$ cat config.mk
export PLATFORM = ihp-sg13g2
export DESIGN_NAME = ps2_key_rx
export DESIGN_NICKNAME = d
export VERILOG_FILES = /design/src/rtl/ps2_key_rx.sv
export SDC_FILE = /design/constraint.sdc
export NUM_CORES = 1
export LEC_CHECK = 0
export BUFFER_PORTS_ARGS = -buffer_cell sg13g2_buf_2
export CAP_MARGIN = 20
export CELL_PAD_IN_SITES_DETAIL_PLACEMENT = 0
export CELL_PAD_IN_SITES_GLOBAL_PLACEMENT = 1
export CORE_ASPECT_RATIO = 1.1
export CORE_MARGIN = 18
export CORE_UTILIZATION = 43
export DETAILED_ROUTE_END_ITERATION = 6
export PLACE_DENSITY_LB_ADDON = 0.1
export SETUP_SLACK_MARGIN = 0.3
export SLEW_MARGIN = 20
export SYNTH_ARGS = -nofsm -noshare
export SYNTH_HDL_FRONTEND = slang
export SYNTH_SLANG_ARGS = --single-unit
$ cat constraint.sdc
create_clock -name clk -period 3.4 [get_ports clk]
set_input_delay 0.68 -clock clk [delete_from_list [all_inputs] [get_ports clk]]
set_output_delay 0.68 -clock clk [all_outputs]
set_load 0.02 [all_outputs]
$ cat src/rtl/ps2_key_rx.sv
// PS/2 keyboard receiver: synchronizes the raw pins, deframes 11-bit frames
// and decodes Set-2 make/break/E0 sequences into a held key code plus press level.
module ps2_key_rx #(
    parameter int unsigned TIMEOUT_CYCLES = 50000
) (
    input  logic       clk,
    input  logic       rst_n,
    input  logic       ps2_clk,
    input  logic       ps2_data,
    output logic [7:0] code,
    output logic       extended,
    output logic       press,
    output logic       code_valid,
    output logic       frame_err
);

    localparam int unsigned TO_W   = (TIMEOUT_CYCLES > 2) ? $clog2(TIMEOUT_CYCLES) : 1;
    localparam int unsigned BITS_W = 3;

    localparam logic [TO_W-1:0]   TO_LAST   = TO_W'(TIMEOUT_CYCLES - 1);
    localparam logic [BITS_W-1:0] LAST_BIT  = BITS_W'(7);
    localparam logic [7:0]        PFX_EXT   = 8'hE0;
    localparam logic [7:0]        PFX_BREAK = 8'hF0;

    localparam logic [1:0] S_IDLE   = 2'd0;
    localparam logic [1:0] S_DATA   = 2'd1;
    localparam logic [1:0] S_PARITY = 2'd2;
    localparam logic [1:0] S_STOP   = 2'd3;

    // Pin synchronizers and falling-edge history
    logic clk_ff1, clk_ff2, clk_prev;
    logic dat_ff1, dat_ff2;

    // Frame and decode state
    logic [1:0]        state, state_nxt;
    logic [BITS_W-1:0] bit_cnt, bit_cnt_nxt;
    logic [7:0]        shreg, shreg_nxt;
    logic              perr, perr_nxt;
    logic [TO_W-1:0]   to_cnt, to_cnt_nxt;
    logic              ext_pend, ext_pend_nxt;
    logic              brk_pend, brk_pend_nxt;

    // Next values of the registered outputs
    logic [7:0] code_nxt;
    logic       extended_nxt;
    logic       press_nxt;
    logic       code_valid_nxt;
    logic       frame_err_nxt;

    logic fe_c;
    logic data_c;

    assign fe_c   = clk_prev & ~clk_ff2;
    assign data_c = dat_ff2;

    // Two-stage synchronizers on both pins; idle-high reset avoids a false edge
    always_ff @(posedge clk) begin
        if (!rst_n) begin
            clk_ff1  <= 1'b1;
            clk_ff2  <= 1'b1;
            clk_prev <= 1'b1;
            dat_ff1  <= 1'b1;
            dat_ff2  <= 1'b1;
        end else begin
            clk_ff1  <= ps2_clk;
            clk_ff2  <= clk_ff1;
            clk_prev <= clk_ff2;
            dat_ff1  <= ps2_data;
            dat_ff2  <= dat_ff1;
        end
    end

    // State, datapath and output registers
    always_ff @(posedge clk) begin
        if (!rst_n) begin
            state      <= S_IDLE;
            bit_cnt    <= '0;
            shreg      <= '0;
            perr       <= 1'b0;
            to_cnt     <= '0;
            ext_pend   <= 1'b0;
            brk_pend   <= 1'b0;
            code       <= '0;
            extended   <= 1'b0;
            press      <= 1'b0;
            code_valid <= 1'b0;
            frame_err  <= 1'b0;
        end else begin
            state      <= state_nxt;
            bit_cnt    <= bit_cnt_nxt;
            shreg      <= shreg_nxt;
            perr       <= perr_nxt;
            to_cnt     <= to_cnt_nxt;
            ext_pend   <= ext_pend_nxt;
            brk_pend   <= brk_pend_nxt;
            code       <= code_nxt;
            extended   <= extended_nxt;
            press      <= press_nxt;
            code_valid <= code_valid_nxt;
            frame_err  <= frame_err_nxt;
        end
    end

    // Frame FSM, timeout supervision and Set-2 sequence decode
    always_comb begin
        state_nxt      = state;
        bit_cnt_nxt    = bit_cnt;
        shreg_nxt      = shreg;
        perr_nxt       = perr;
        to_cnt_nxt     = to_cnt;
        ext_pend_nxt   = ext_pend;
        brk_pend_nxt   = brk_pend;
        code_nxt       = code;
        extended_nxt   = extended;
        press_nxt      = press;
        code_valid_nxt = 1'b0;
        frame_err_nxt  = 1'b0;

        if (fe_c || (state == S_IDLE)) begin
            to_cnt_nxt = '0;
        end else begin
            to_cnt_nxt = to_cnt + TO_W'(1);
        end

        if (fe_c) begin
            case (state)
                S_IDLE: begin
                    // A high data bit here is line noise, not a start bit
                    if (!data_c) begin
                        state_nxt   = S_DATA;
                        bit_cnt_nxt = '0;
                    end
                end
                S_DATA: begin
                    shreg_nxt   = {data_c, shreg[7:1]};
                    bit_cnt_nxt = bit_cnt + BITS_W'(1);
                    if (bit_cnt == LAST_BIT) begin
                        state_nxt = S_PARITY;
                    end
                end
                S_PARITY: begin
                    perr_nxt  = ~(^shreg ^ data_c);
                    state_nxt = S_STOP;
                end
                S_STOP: begin
                    state_nxt = S_IDLE;
                    if (data_c && !perr) begin
                        if (shreg == PFX_EXT) begin
                            ext_pend_nxt = 1'b1;
                        end else if (shreg == PFX_BREAK) begin
                            brk_pend_nxt = 1'b1;
                        end else begin
                            if (!brk_pend) begin
                                code_nxt       = shreg;
                                extended_nxt   = ext_pend;
                                press_nxt      = 1'b1;
                                code_valid_nxt = 1'b1;
                            end else if ((shreg == code) && (ext_pend == extended)) begin
                                press_nxt      = 1'b0;
                                code_valid_nxt = 1'b1;
                            end
                            ext_pend_nxt = 1'b0;
                            brk_pend_nxt = 1'b0;
                        end
                    end else begin
                        frame_err_nxt = 1'b1;
                        ext_pend_nxt  = 1'b0;
                        brk_pend_nxt  = 1'b0;
                    end
                end
                default: begin
                    state_nxt = S_IDLE;
                end
            endcase
        end else if ((state != S_IDLE) && (to_cnt == TO_LAST)) begin
            // Abandon a stalled partial frame; prefixes already seen stay pending
            state_nxt     = S_IDLE;
            frame_err_nxt = 1'b1;
        end
    end

endmodule

## After elaboration in Yosys (flattened, before gate mapping)

Cells that the tools add are included.
Widths: inputs -> output; s select.

| operators by class | value |
|---|---|
| reduce and logical (&&, ||, !) cells | 20 |
| add/subtract/negate cells | 2 |
| equal/unequal tests | 15 |
| bitwise logic cells | 11 |
| multiplexer cells | 21 |

Operators by type and width:

| kind | number |
|---|---|
| $add 16x1->16 const B | 1 |
| $eq 16x16->1 const B | 1 |
| $eq 8x8->1 const B | 2 |
| $mux 1 | 14 |
| $reduce_and 3->1 | 4 |
| $reduce_and 6->1 | 2 |
| $ne 3x3->1 const B | 3 |
| $not 1->1 | 9 |
| $eq 8x8->1 | 1 |
| $mux 2 | 4 |
| $pmux 2 s4 | 1 |
| $reduce_xor 8->1 | 1 |
| $pmux 3 s2 | 1 |
| $reduce_bool 2->1 | 3 |
| $reduce_or 6->1 | 1 |
| $eq 2x2->1 const B | 2 |
| $ne 2x2->1 const B | 2 |
| $reduce_and 2->1 | 2 |
| $add 3x1->3 const B | 1 |
| $eq 3x3->1 const B | 1 |
| $logic_and 1x1->1 | 3 |
| $mux 3 | 1 |
| $eq 2x1->1 const B | 1 |
| $logic_not 2->1 | 1 |
| other kinds (7) | 7 |

| word-level totals | value |
|---|---|
| register bits | 49 |
| word-level logic and storage cells | 86 |

## Depth between registers and ports, before layout

Gate-level depths: netlist of the first run.

| depth | value |
|---|---|
| depth after elaboration | 5 |
| depth in mapped cells | 7 |
| depth with buffers taken out | 5 |

## Worst setup path before layout of the first run

Ideal clock, no wire load.

| timing path | value |
|---|---|
| path kind | in2reg |
| start | input port rst_n |
| end | register to_cnt[10] |
| path buffers | 3 |
| setup time | 0.122 ns |
| data arrival time | 1.215 ns |
| path slack | 2.063 ns |
| required time | 3.278 ns |
| stages on the path | 5 |
| path through | buf_1 > nand3b_1 > buf_1 > buf_1 > nor2_1 |

| on the way | value |
|---|---|
| cells in the longest elaborated chain, start to end | 2 |

Ends and longest elaborated chain:

| element | RTL line | text |
|---|---|---|
| from (decl) | 7 | `input logic rst_n,` |
| $not 1->1 (no line) | - |  |
| $reduce_or 2->1 (no line) | - |  |
| to (signal assigned) | 93 | `to_cnt <= to_cnt_nxt;` |
| to (decl) | 39 | `logic [TO_W-1:0] to_cnt, to_cnt_nxt;` |

No other way between the ends.
A chain may end at the register's enable or synchronous reset.

## Worst setup path after layout of the first run

| timing path | value |
|---|---|
| start | register clk_prev |
| end | register code[2] |

| on the way | value |
|---|---|
| cells in the longest elaborated chain, start to end | 2 |

Ends and longest elaborated chain:

| element | RTL line | text |
|---|---|---|
| from (decl) | 31 | `logic clk_ff1, clk_ff2, clk_prev;` |
| from (signal assigned) | 67 | `clk_prev <= clk_ff2;` |
| $and 1x1->1 | 53 | `assign fe_c = clk_prev & ~clk_ff2;` |
| $reduce_and 6->1 (no line) | - |  |
| to (signal assigned) | 96 | `code <= code_nxt;` |
| to (decl) | 10 | `output logic [7:0] code,` |

No other way between the ends.

==> results of run 1 <==
==> metal layers <==
layer,vias to the layer above,track usage
Metal5,-,0
Metal4,0,0.000773
Metal3,10,0.0803
Metal1,904,-
Metal2,689,0.121
==> worst min-delay path by stage <==
stage / from / endpoint / cells past startpoint
floorplan: clk_ff1$_SDFF_PN1_ / clk_ff2$_SDFF_PN1_ / 1
global placement: dat_ff1$_SDFF_PN1_ / dat_ff2$_SDFF_PN1_ / 1
finish: clk_ff1$_SDFF_PN1_ / clk_ff2$_SDFF_PN1_ / 1
CTS: clk_ff1$_SDFF_PN1_ / clk_ff2$_SDFF_PN1_ / 1
detailed placement: clk_ff1$_SDFF_PN1_ / clk_ff2$_SDFF_PN1_ / 1
global route: dat_ff1$_SDFF_PN1_ / dat_ff2$_SDFF_PN1_ / 1
==> cell families after synthesis <==
| group | count (synthesis) |
|---|---|
| compound gates | 17 |
| xor+xnor | 32 |
| buf+inv | 14 |
| flops | 49 |
| mux | 19 |
| other cells | 1 |
| simple gates | 97 |
==> sequential cells by signal, summed over array words and instances, names as in the netlist, 2 cells and up <==
signal   count
bit_cnt      3
code         8
shreg        8
state        2
to_cnt      16
==> power breakdown <==
| group | internal [mW] | switching [mW] | total [mW] |
|---|---|---|---|
| logic | 0.00426 | 0.0125 | 0.0167 |
| clock network | 0.104 | 0.130 | 0.234 |
| registers | 0.773 | 0.00100 | 0.774 |
| total | 0.881 | 0.144 | 1.03 |
==> layout by cell type, fill, tap and decap left out <==
| cell type | instances |
|---|---|
| nor4_1 | 2 |
| buf_4 | 9 |
| buf_1 | 9 |
| xnor2_1 | 12 |
| nand2_1 | 8 |
| nand2b_1 | 7 |
| dfrbpq_1 | 49 |
| nor2b_1 | 2 |
| mux2_1 | 19 |
| nor3_1 | 6 |
| or4_1 | 1 |
| and2_1 | 24 |
| nor2_1 | 26 |
| a21oi_1 | 7 |
| buf_2 | 15 |
| nand4_1 | 5 |
| nor2b_2 | 1 |
| nand3_1 | 8 |
| nand3b_1 | 2 |
| tiehi | 49 |
| a22oi_1 | 3 |
| and4_1 | 2 |
| o21ai_1 | 6 |
| a21o_1 | 1 |
| xor2_1 | 20 |
| and4_2 | 1 |
| and3_1 | 2 |
| inv_1 | 11 |
==> area by class of cell <==
cell class,instances,area (um2)
Fill cell,573,4760
Sequential cell,49,2400
Multi-Input combinational cell,165,1850
Tie cell,49,356
Timing Repair Buffer,24,201
Clock buffer,9,131
Clock inverter,7,38.1
Inverter,4,21.8
==> metrics by stage <==
step           hold WS (ns)  utilization  setup slack, ns  total power [mW]
2_1_floorplan         0.253            -             2.06             0.798
3_3_place_gp          0.256        0.495             1.87             0.801
3_5_place_dp          0.260        0.495             1.83             0.801
4_1_cts               0.274        0.512             1.94              1.03
5_1_grt               0.281        0.512             1.83              1.06
6_report              0.268        0.512             1.96              1.03
==> critical path, cell delays in order, from the launching register on <==
cell and delay (ns):
dfrbpq_1 0.19, nor2b_2 0.14, and3_1 0.22, nand3_1 0.29
buf_1 0.24, mux2_1 0.17, and2_1 0.09
==> impl_metrics.py, run 1 <==
metrics = {
    "outcome": {
        "status": "completed",
    },
    "layout": {
        "area_delta_synth_final_pct": 14.1,
        "fin_area_mm2": 0.00499,
        "final_net_count": 306,
        "diodes": 0,
        "drive_gt1_frac": 0.0847,
        "stdcell_count": 307,
    },
    "route": {
        "route.top_layer_used": "Metal4",
        "drtAntennaViolNets": 0,
        "vias": 1603,
        "routedWlPerCell_um": 19.3,
        "metal4_length_um": 31,
        "routed-wl-metal3_mm": 2.69,
        "drt_iter0_drc": 30,
        "drc": 0,
        "drt_pass1_iterations": 4,
        "via_per_inst": 5.22,
        "routedLengthmetal2_mm": 3.20,
        "drt-total-wl_mm": 5.93,
    },
    "setup_path": {
        "endpoint": "code[2]$_SDFFE_PN0P_",
        "worstSetupEndpointType": "register",
        "r2r_start": "clk_prev$_SDFF_PN1_",
        "critPathKind": "register to register",
        "startpoint": "clk_prev$_SDFF_PN1_",
        "r2r_slack_ns": 1.96,
        "r2r_cells": 6,
        "start_kind": "register",
        "r2r_end": "code[2]$_SDFFE_PN0P_",
        "required_ns": 3.52,
        "arrival_ns": 1.56,
        "path_max_fanout": 7,
    },
    "cts": {
        "clkTransAtPathRegs_ns": 0.05,
        "cts-root-buf": "buf_4",
        "htreeDepth": 3,
        "clock_sinks": 49,
        "cts_buffers": 9,
        "hold_buffers": 0,
        "clock_latency_ns": 0.23,
        "clockBufferDepth": 2,
        "cts_tree": "built",
        "cts_setup_buffers": 0,
        "cts-resized-gates": 0,
    },
    "sta": {
        "max_freq_mhz": 693,
        "period_share": 0.424,
        "period_needed_ns": 1.44,
        "worstMarginPinSlew_ns": 0.283,
        "drv_fanout": 0,
        "finalSetupTns_ns": 0,
        "setup_viol": 0,
        "skew_ns": 0.00442,
        "slew_viol_final": 0,
        "finalHoldViolCount": 0,
        "rsz0062_at_grt": "false",
        "slew_headroom": 0.887,
    },
    "floorplan": {
        "pin_count": 16,
        "core.rowCount": 27,
        "die_h_um": 142,
        "die_w_um": 132,
        "nWellTaps": 0,
        "coreArea_mm2": 0.00975,
        "die_area_mm2": 0.0187,
        "start_util": 0.449,
    },
    "placed_design": {
        "dp.final_hpwl_mm": 4.32,
        "placed_area_mm2": 0.00482,
        "dp.cells": 291,
        "io_buffers": 15,
        "place_congestion": 0.474,
    },
    "logic_synthesis": {
        "synthMuxAreaShare": 0.0788,
        "yosys.area.top_type": "dfrbpq_1",
        "syn_area_per_cell_um2": 19.1,
        "yosysWarnings": 1,
        "synth_most_common_cell": "dfrbpq_1",
        "synth_comb_area_leader": "simple AND/OR/NAND/NOR gates",
        "syn_inst": 229,
        "synth_compound_area_frac": 0.0373,
        "ys_ff_latch": 49,
        "yosysSeqAreaShare": 0.549,
        "ys_types": 29,
        "synth-simple-area-share": 0.199,
        "yosys-top-cells-area": "dfrbpq_1 55%, mux2_1 7.9%, xor2_1 6.6%",
        "synthFlopType": "dfrbpq_1",
        "synthTopCellsByCount": "49 x dfrbpq_1, 26 x nor2_1, 24 x and2_1",
        "synth_xor_area_frac": 0.106,
        "synth_area_mm2": 0.00438,
        "synth_top_area_frac": 0.549,
    },
    "global_route": {
        "first_global_vias": 1769,
        "grt_use_total": 0.0492,
        "grt_pass1_wl_mm": 10.1,
        "grt_start_max_net_pins": 9,
        "antenna_found_initial": 0,
        "overflow": 0,
    },
    "power_and_ir_drop": {
        "p_per_area_mw_per_mm2": 205,
        "vdd_drop_max_mv": 1.44,
        "p_leak_nw": 313,
    },
    "hold_path": {
        "min-delay-path-class": "register to register",
    },
    "run": {
        "cap_violations": 0,
    },
}
Note: power is estimated with default switching activity, not from simulation.
==> run 2, diff against run 1 <==
Clock period 3.4 ns to 1.3 ns, I/O delays scaled along.
==> run 2 against run 1 <==
Compared with the run above:
- design area increased by 9.7%
- global-route usage increased by 0.26 points
- combinational power increased to 3.0 times the previous value
- sequential power increased to 2.6 times the previous value
- non-clock buffer count increased by 39
- first-iteration DRC count increased by 83%
- flip-flop and latch count unchanged
- power increased to 2.6 times the previous value
- maximum frequency increased by 31%
- largest cell class unchanged
==> impl_metrics.py, run 2 (synthesized netlist as in run 1, its figures left out) <==
metrics = {
    "global_route": {
        "grt_start_max_net_pins": 9,
        "grt_pass1_wl_mm": 10.7,
        "grt_use_total": 0.0518,
        "antenna_found_initial": 0,
        "overflow": 0,
        "first_global_vias": 1861,
    },
    "cts": {
        "clock_sinks": 49,
        "clkTransAtPathRegs_ns": 0.05,
        "clock_latency_ns": 0.24,
        "cts_buffers": 9,
        "htreeDepth": 3,
        "cts_tree": "built",
        "cts-root-buf": "buf_4",
        "clockBufferDepth": 2,
    },
    "setup_path": {
        "path_max_fanout": 7,
        "critPathKind": "register to register",
        "start_kind": "register",
        "path_cells": "and4_2, and4_2, buf_1, nand3_1, xor2_1, nor2_1",
        "worstSetupEndpointType": "register",
        "crit_path_top_delay_cell": "and4_2",
        "required_ns": 1.41,
        "arrival_ns": 1.21,
        "path_common_cell": "and4_2",
        "slowest_delay_ns": 0.23,
    },
    "sta": {
        "skew_ns": 0.00543,
        "period_needed_ns": 1.10,
        "period_share": 0.847,
        "finalSetupTns_ns": 0,
        "worstMarginPinSlew_ns": 0.167,
        "finalHoldViolCount": 0,
        "max_freq_mhz": 908,
        "rsz0062_at_grt": "true",
        "slew_viol_final": 0,
        "slew_headroom": 0.933,
        "drv_fanout": 0,
        "setup_viol": 0,
    },
    "route": {
        "routedWlPerCell_um": 18.9,
        "drt_pass1_iterations": 4,
        "drt-total-wl_mm": 6.54,
        "drtAntennaViolNets": 0,
        "drc": 0,
        "drt_iter0_drc": 55,
        "vias": 1686,
        "via_per_inst": 4.87,
    },
    "layout": {
        "n_fill_cell": 553,
        "seqCellArea_mm2": 0.00243,
        "drive_gt1_frac": 0.199,
        "mostFrequentLayoutCell": "tiehi",
        "diodes": 0,
        "top_register": "to_cnt",
        "final_net_count": 345,
        "fin_util": 0.562,
        "reg_top3": "to_cnt x16, code x8, shreg x8",
        "most-common-layout-cells": "49 x tiehi, 34 x buf_1, 33 x dfrbpq_1, 23 x nor2_1",
        "area_delta_synth_final_pct": 25.2,
        "largest_reg_flops": 16,
        "multi_input_area_mm2": 0.00191,
    },
    "floorplan": {
        "start_util": 0.449,
        "die_area_mm2": 0.0187,
        "pin_count": 16,
        "core.rowCount": 27,
        "die_h_um": 142,
        "coreArea_mm2": 0.00975,
        "die_w_um": 132,
        "nWellTaps": 0,
    },
    "power_and_ir_drop": {
        "p_leak_nw": 289,
        "vdd_drop_max_mv": 5.90,
        "p_per_area_mw_per_mm2": 491,
        "finalPower_mw": 2.69,
    },
    "hold_path": {
        "min-delay-path-class": "primary input to register",
    },
    "placed_design": {
        "place_congestion": 0.464,
        "dp.final_hpwl_mm": 4.44,
        "io_buffers": 15,
    },
    "outcome": {
        "status": "completed",
    },
    "run": {
        "cap_violations": 0,
    },
}
[run 2: changes by cell type in the layout (fill, tap and decap cells not counted), sizes merged]
| cell | delta |
|---|---|
| buf | +39 |
[run 2: report_power, final]
group / switching [mW] / internal (mW)
logic: 0.0357 / 0.0150
registers: 0.00178 / 2.03
clock network: 0.343 / 0.271
[run 2: area by class of cell]
type,count,area share
clock buffer,9,0.0238
clock inverter,7,0.00695
inverter,4,0.00397
multi-input combinational,165,0.349
sequential,49,0.443
tie,49,0.0649
timing repair buffer,63,0.108
[run 2: final timing paths]
path,start,endpoint,slack (ns),depth (start not counted)
setup / recovery,to_cnt[0]$_SDFF_PP0_,to_cnt[14]$_SDFF_PP0_,0.20,6
hold / removal,ps2_clk,clk_ff1$_SDFF_PN1_,0.18,2
setup reg to reg,to_cnt[0]$_SDFF_PP0_,to_cnt[14]$_SDFF_PP0_,0.20,6
hold reg to reg,clk_ff1$_SDFF_PN1_,clk_ff2$_SDFF_PN1_,0.27,1
[run 2: per-layer routing]
| metal | track usage | routed length (um) |
|---|---|---|
| Metal5 | 0 | 0 |
| Metal4 | 0 | 24 |
| Metal3 | 0.0794 | 2810 |
| Metal2 | 0.136 | 3700 |
[run 2: worst max-delay path: cells and delay by family (launching register included)]
kind	cells	cell delay (ns)
xor gates and xnor gates	1	0.11
DFF	1	0.19
and+or+nand+nor	4	0.58
buffers and inverters	1	0.10
[run 2: metrics by stage]
step / worst slack (ns) / area (um2) / instances / hold slack [ns]
global route: 0.110 / 5480 / 346 / 0.150
detailed placement: 0.105 / 4930 / 300 / 0.255
floorplan: 0.261 / 4730 / 277 / 0.253
global placement: 0.140 / 4930 / 300 / 0.255
CTS: 0.201 / 5320 / 335 / 0.167
finish: 0.199 / 5480 / 346 / 0.179
[run 2: what timing repair did]
action / in CTS / in global routing
setup endpoints to repair: 30 / 43
resized for setup: 17 / 21
setup buffers: 19 / 11
hold buffers: 0 / 0
pin swaps: 18 / 16
==> run 3, diff against run 2 <==
Clock period 1.3 ns to 0.9 ns, I/O delays scaled along.
==> run 3 against run 2 <==
Compared with the run above:
- die area unchanged
- highest routed layer unchanged
- global-route usage up 0.38 points
- the flow now finishes with violations (setup timing)
- hold slack worse by 0.071 ns
==> impl_metrics.py, run 3 (synthesized netlist as in run 1, its figures left out) <==
metrics = {
    "layout": {
        "reg_top3": "to_cnt x16, code x8, shreg x8",
        "stdcell_count": 397,
        "n_fill_cell": 493,
        "final_net_count": 396,
        "fin_area_mm2": 0.00633,
        "drive_gt1_frac": 0.275,
        "fin_util": 0.649,
        "diodes": 0,
        "area_delta_synth_final_pct": 44.5,
        "largest_reg_flops": 16,
        "mostFrequentLayoutCell": "buf_1",
        "top_register": "to_cnt",
        "most-common-layout-cells": "63 x buf_1, 49 x tiehi, 25 x dfrbpq_1, 25 x buf_8, 24 x dfrbpq_2",
    },
    "setup_path": {
        "r2r_end": "to_cnt[15]$_SDFF_PP0_",
        "startpoint": "to_cnt[3]$_SDFF_PP0_",
        "crit_cells": 5,
        "arrival_ns": 1.17,
        "start_kind": "register",
        "r2r_cells": 5,
        "slowest_delay_ns": 0.24,
        "critPathKind": "register to register",
        "r2r_start": "to_cnt[3]$_SDFF_PP0_",
        "path_buf_inv": 0,
        "crit_family": "simple AND/OR/NAND/NOR gates",
        "worstSetupEndpointType": "register",
        "path_common_cell": "and4_2",
        "path_max_fanout": 8,
        "r2r_slack_ns": -0.16,
        "required_ns": 1.01,
        "endpoint": "to_cnt[15]$_SDFF_PP0_",
        "crit_path_top_delay_cell": "and4_2",
        "path_cells": "and4_2, and4_2, nand4_1, xor2_1, nor2_1",
    },
    "floorplan": {
        "die_area_mm2": 0.0187,
        "start_util": 0.449,
        "core.rowCount": 27,
        "nWellTaps": 0,
        "pin_count": 16,
        "die_w_um": 132,
        "die_h_um": 142,
        "coreArea_mm2": 0.00975,
    },
    "placed_design": {
        "dp.cells": 358,
        "placed_area_mm2": 0.00546,
        "dp.final_hpwl_mm": 4.99,
        "io_buffers": 15,
        "place_congestion": 0.443,
    },
    "route": {
        "drtAntennaViolNets": 0,
        "drt-total-wl_mm": 6.96,
        "drt_pass1_iterations": 4,
        "routedWlPerCell_um": 17.5,
        "routedLengthmetal2_mm": 4.12,
        "drc": 0,
        "metal4_length_um": 86,
        "drt_iter0_drc": 103,
        "route.top_layer_used": "Metal4",
        "via_per_inst": 4.67,
        "vias": 1855,
        "routed-wl-metal3_mm": 2.75,
    },
    "global_route": {
        "grt_pass1_wl_mm": 11.7,
        "overflow": 0,
        "antenna_found_initial": 0,
        "grt_start_max_net_pins": 9,
        "first_global_vias": 2006,
        "grt_use_total": 0.0556,
    },
    "hold_path": {
        "min_from": "ps2_clk",
        "min-delay-path-class": "primary input to register",
    },
    "cts": {
        "htreeDepth": 3,
        "clkTransAtPathRegs_ns": 0.05,
        "clockBufferDepth": 2,
        "cts_tree": "built",
        "cts_buffers": 9,
        "clock_sinks": 49,
        "cts-root-buf": "buf_4",
        "hold_buffers": 0,
        "clock_latency_ns": 0.23,
    },
    "sta": {
        "setup_viol": 37,
        "slew_viol_final": 0,
        "fin_ws_ns": -0.163,
        "whs_ns": 0.108,
        "worstMarginPinSlew_ns": 0.169,
        "finalHoldViolCount": 0,
        "period_share": 1.18,
        "period_needed_ns": 1.06,
        "drv_fanout": 0,
        "rsz0062_at_grt": "true",
        "max_freq_mhz": 941,
        "skew_ns": 0.00516,
        "slew_headroom": 0.933,
    },
    "power_and_ir_drop": {
        "finalPower_mw": 3.90,
        "p_per_area_mw_per_mm2": 617,
        "vdd_drop_max_mv": 10.0,
        "p_leak_nw": 258,
    },
    "outcome": {
        "violations": "setup timing",
        "status": "complete, but fails checks",
    },
    "run": {
        "cap_violations": 0,
    },
}
==> run 3: report_power, final <==
group	switching (mW)	internal (mW)	total, mW
clock	0.488	0.392	0.881
sequential	0.00269	2.93	2.93
combinational	0.0572	0.0366	0.0939
==> run 3: metrics by stage <==
step	TNS, ns	setup slack (ns)
5_1_grt	-7.40	-0.251
4_1_cts	-4.01	-0.169
3_3_place_gp	-3.89	-0.196
6_report	-4.20	-0.163
3_5_place_dp	-4.33	-0.223
2_1_floorplan	-2.17	-0.134
==> run 3: metal layers <==
layer	track usage	vias to the layer above
Metal3	0.0809	14
Metal5	0	-
Metal4	0	0
Metal2	0.151	755
Metal1	-	1086
==> run 3: worst min-delay path by stage <==
| stage | to | slack, ns | cells past startpoint |
|---|---|---|---|
| floorplan | clk_ff2$_SDFF_PN1_ | 0.25 | 1 |
| global placement | clk_ff2$_SDFF_PN1_ | 0.25 | 1 |
| detailed placement | clk_ff2$_SDFF_PN1_ | 0.26 | 1 |
| CTS | clk_ff1$_SDFF_PN1_ | 0.1 | 2 |
| global route | clk_ff1$_SDFF_PN1_ | 0.09 | 2 |
| finish | clk_ff1$_SDFF_PN1_ | 0.11 | 2 |
==> run 3: worst reg2reg max path, stage by stage, from the launching register on <==
cell and delay, ns:
dfrbpq_1 0.18, and4_2 0.19, and4_2 0.24, nand4_1 0.15
xor2_1 0.13, nor2_1 0.05
==> run 3: repair_timing <==
action,4_1_cts,5_1_grt
setup buffers,17,6
resized for setup,47,29
pin swaps,27,10
endpoints found under the setup margin,56,57
==> run 3: final cells by class <==
type                            instances  area [um2]  share of cell area
Sequential cell                        49        2440               0.386
Multi-Input combinational cell        165        1950               0.309
Timing Repair Buffer                  114        1380               0.219
Tie cell                               49         356              0.0562
Clock buffer                            9         131              0.0207
Clock inverter                          7        38.1             0.00602
Inverter                                4        21.8             0.00344
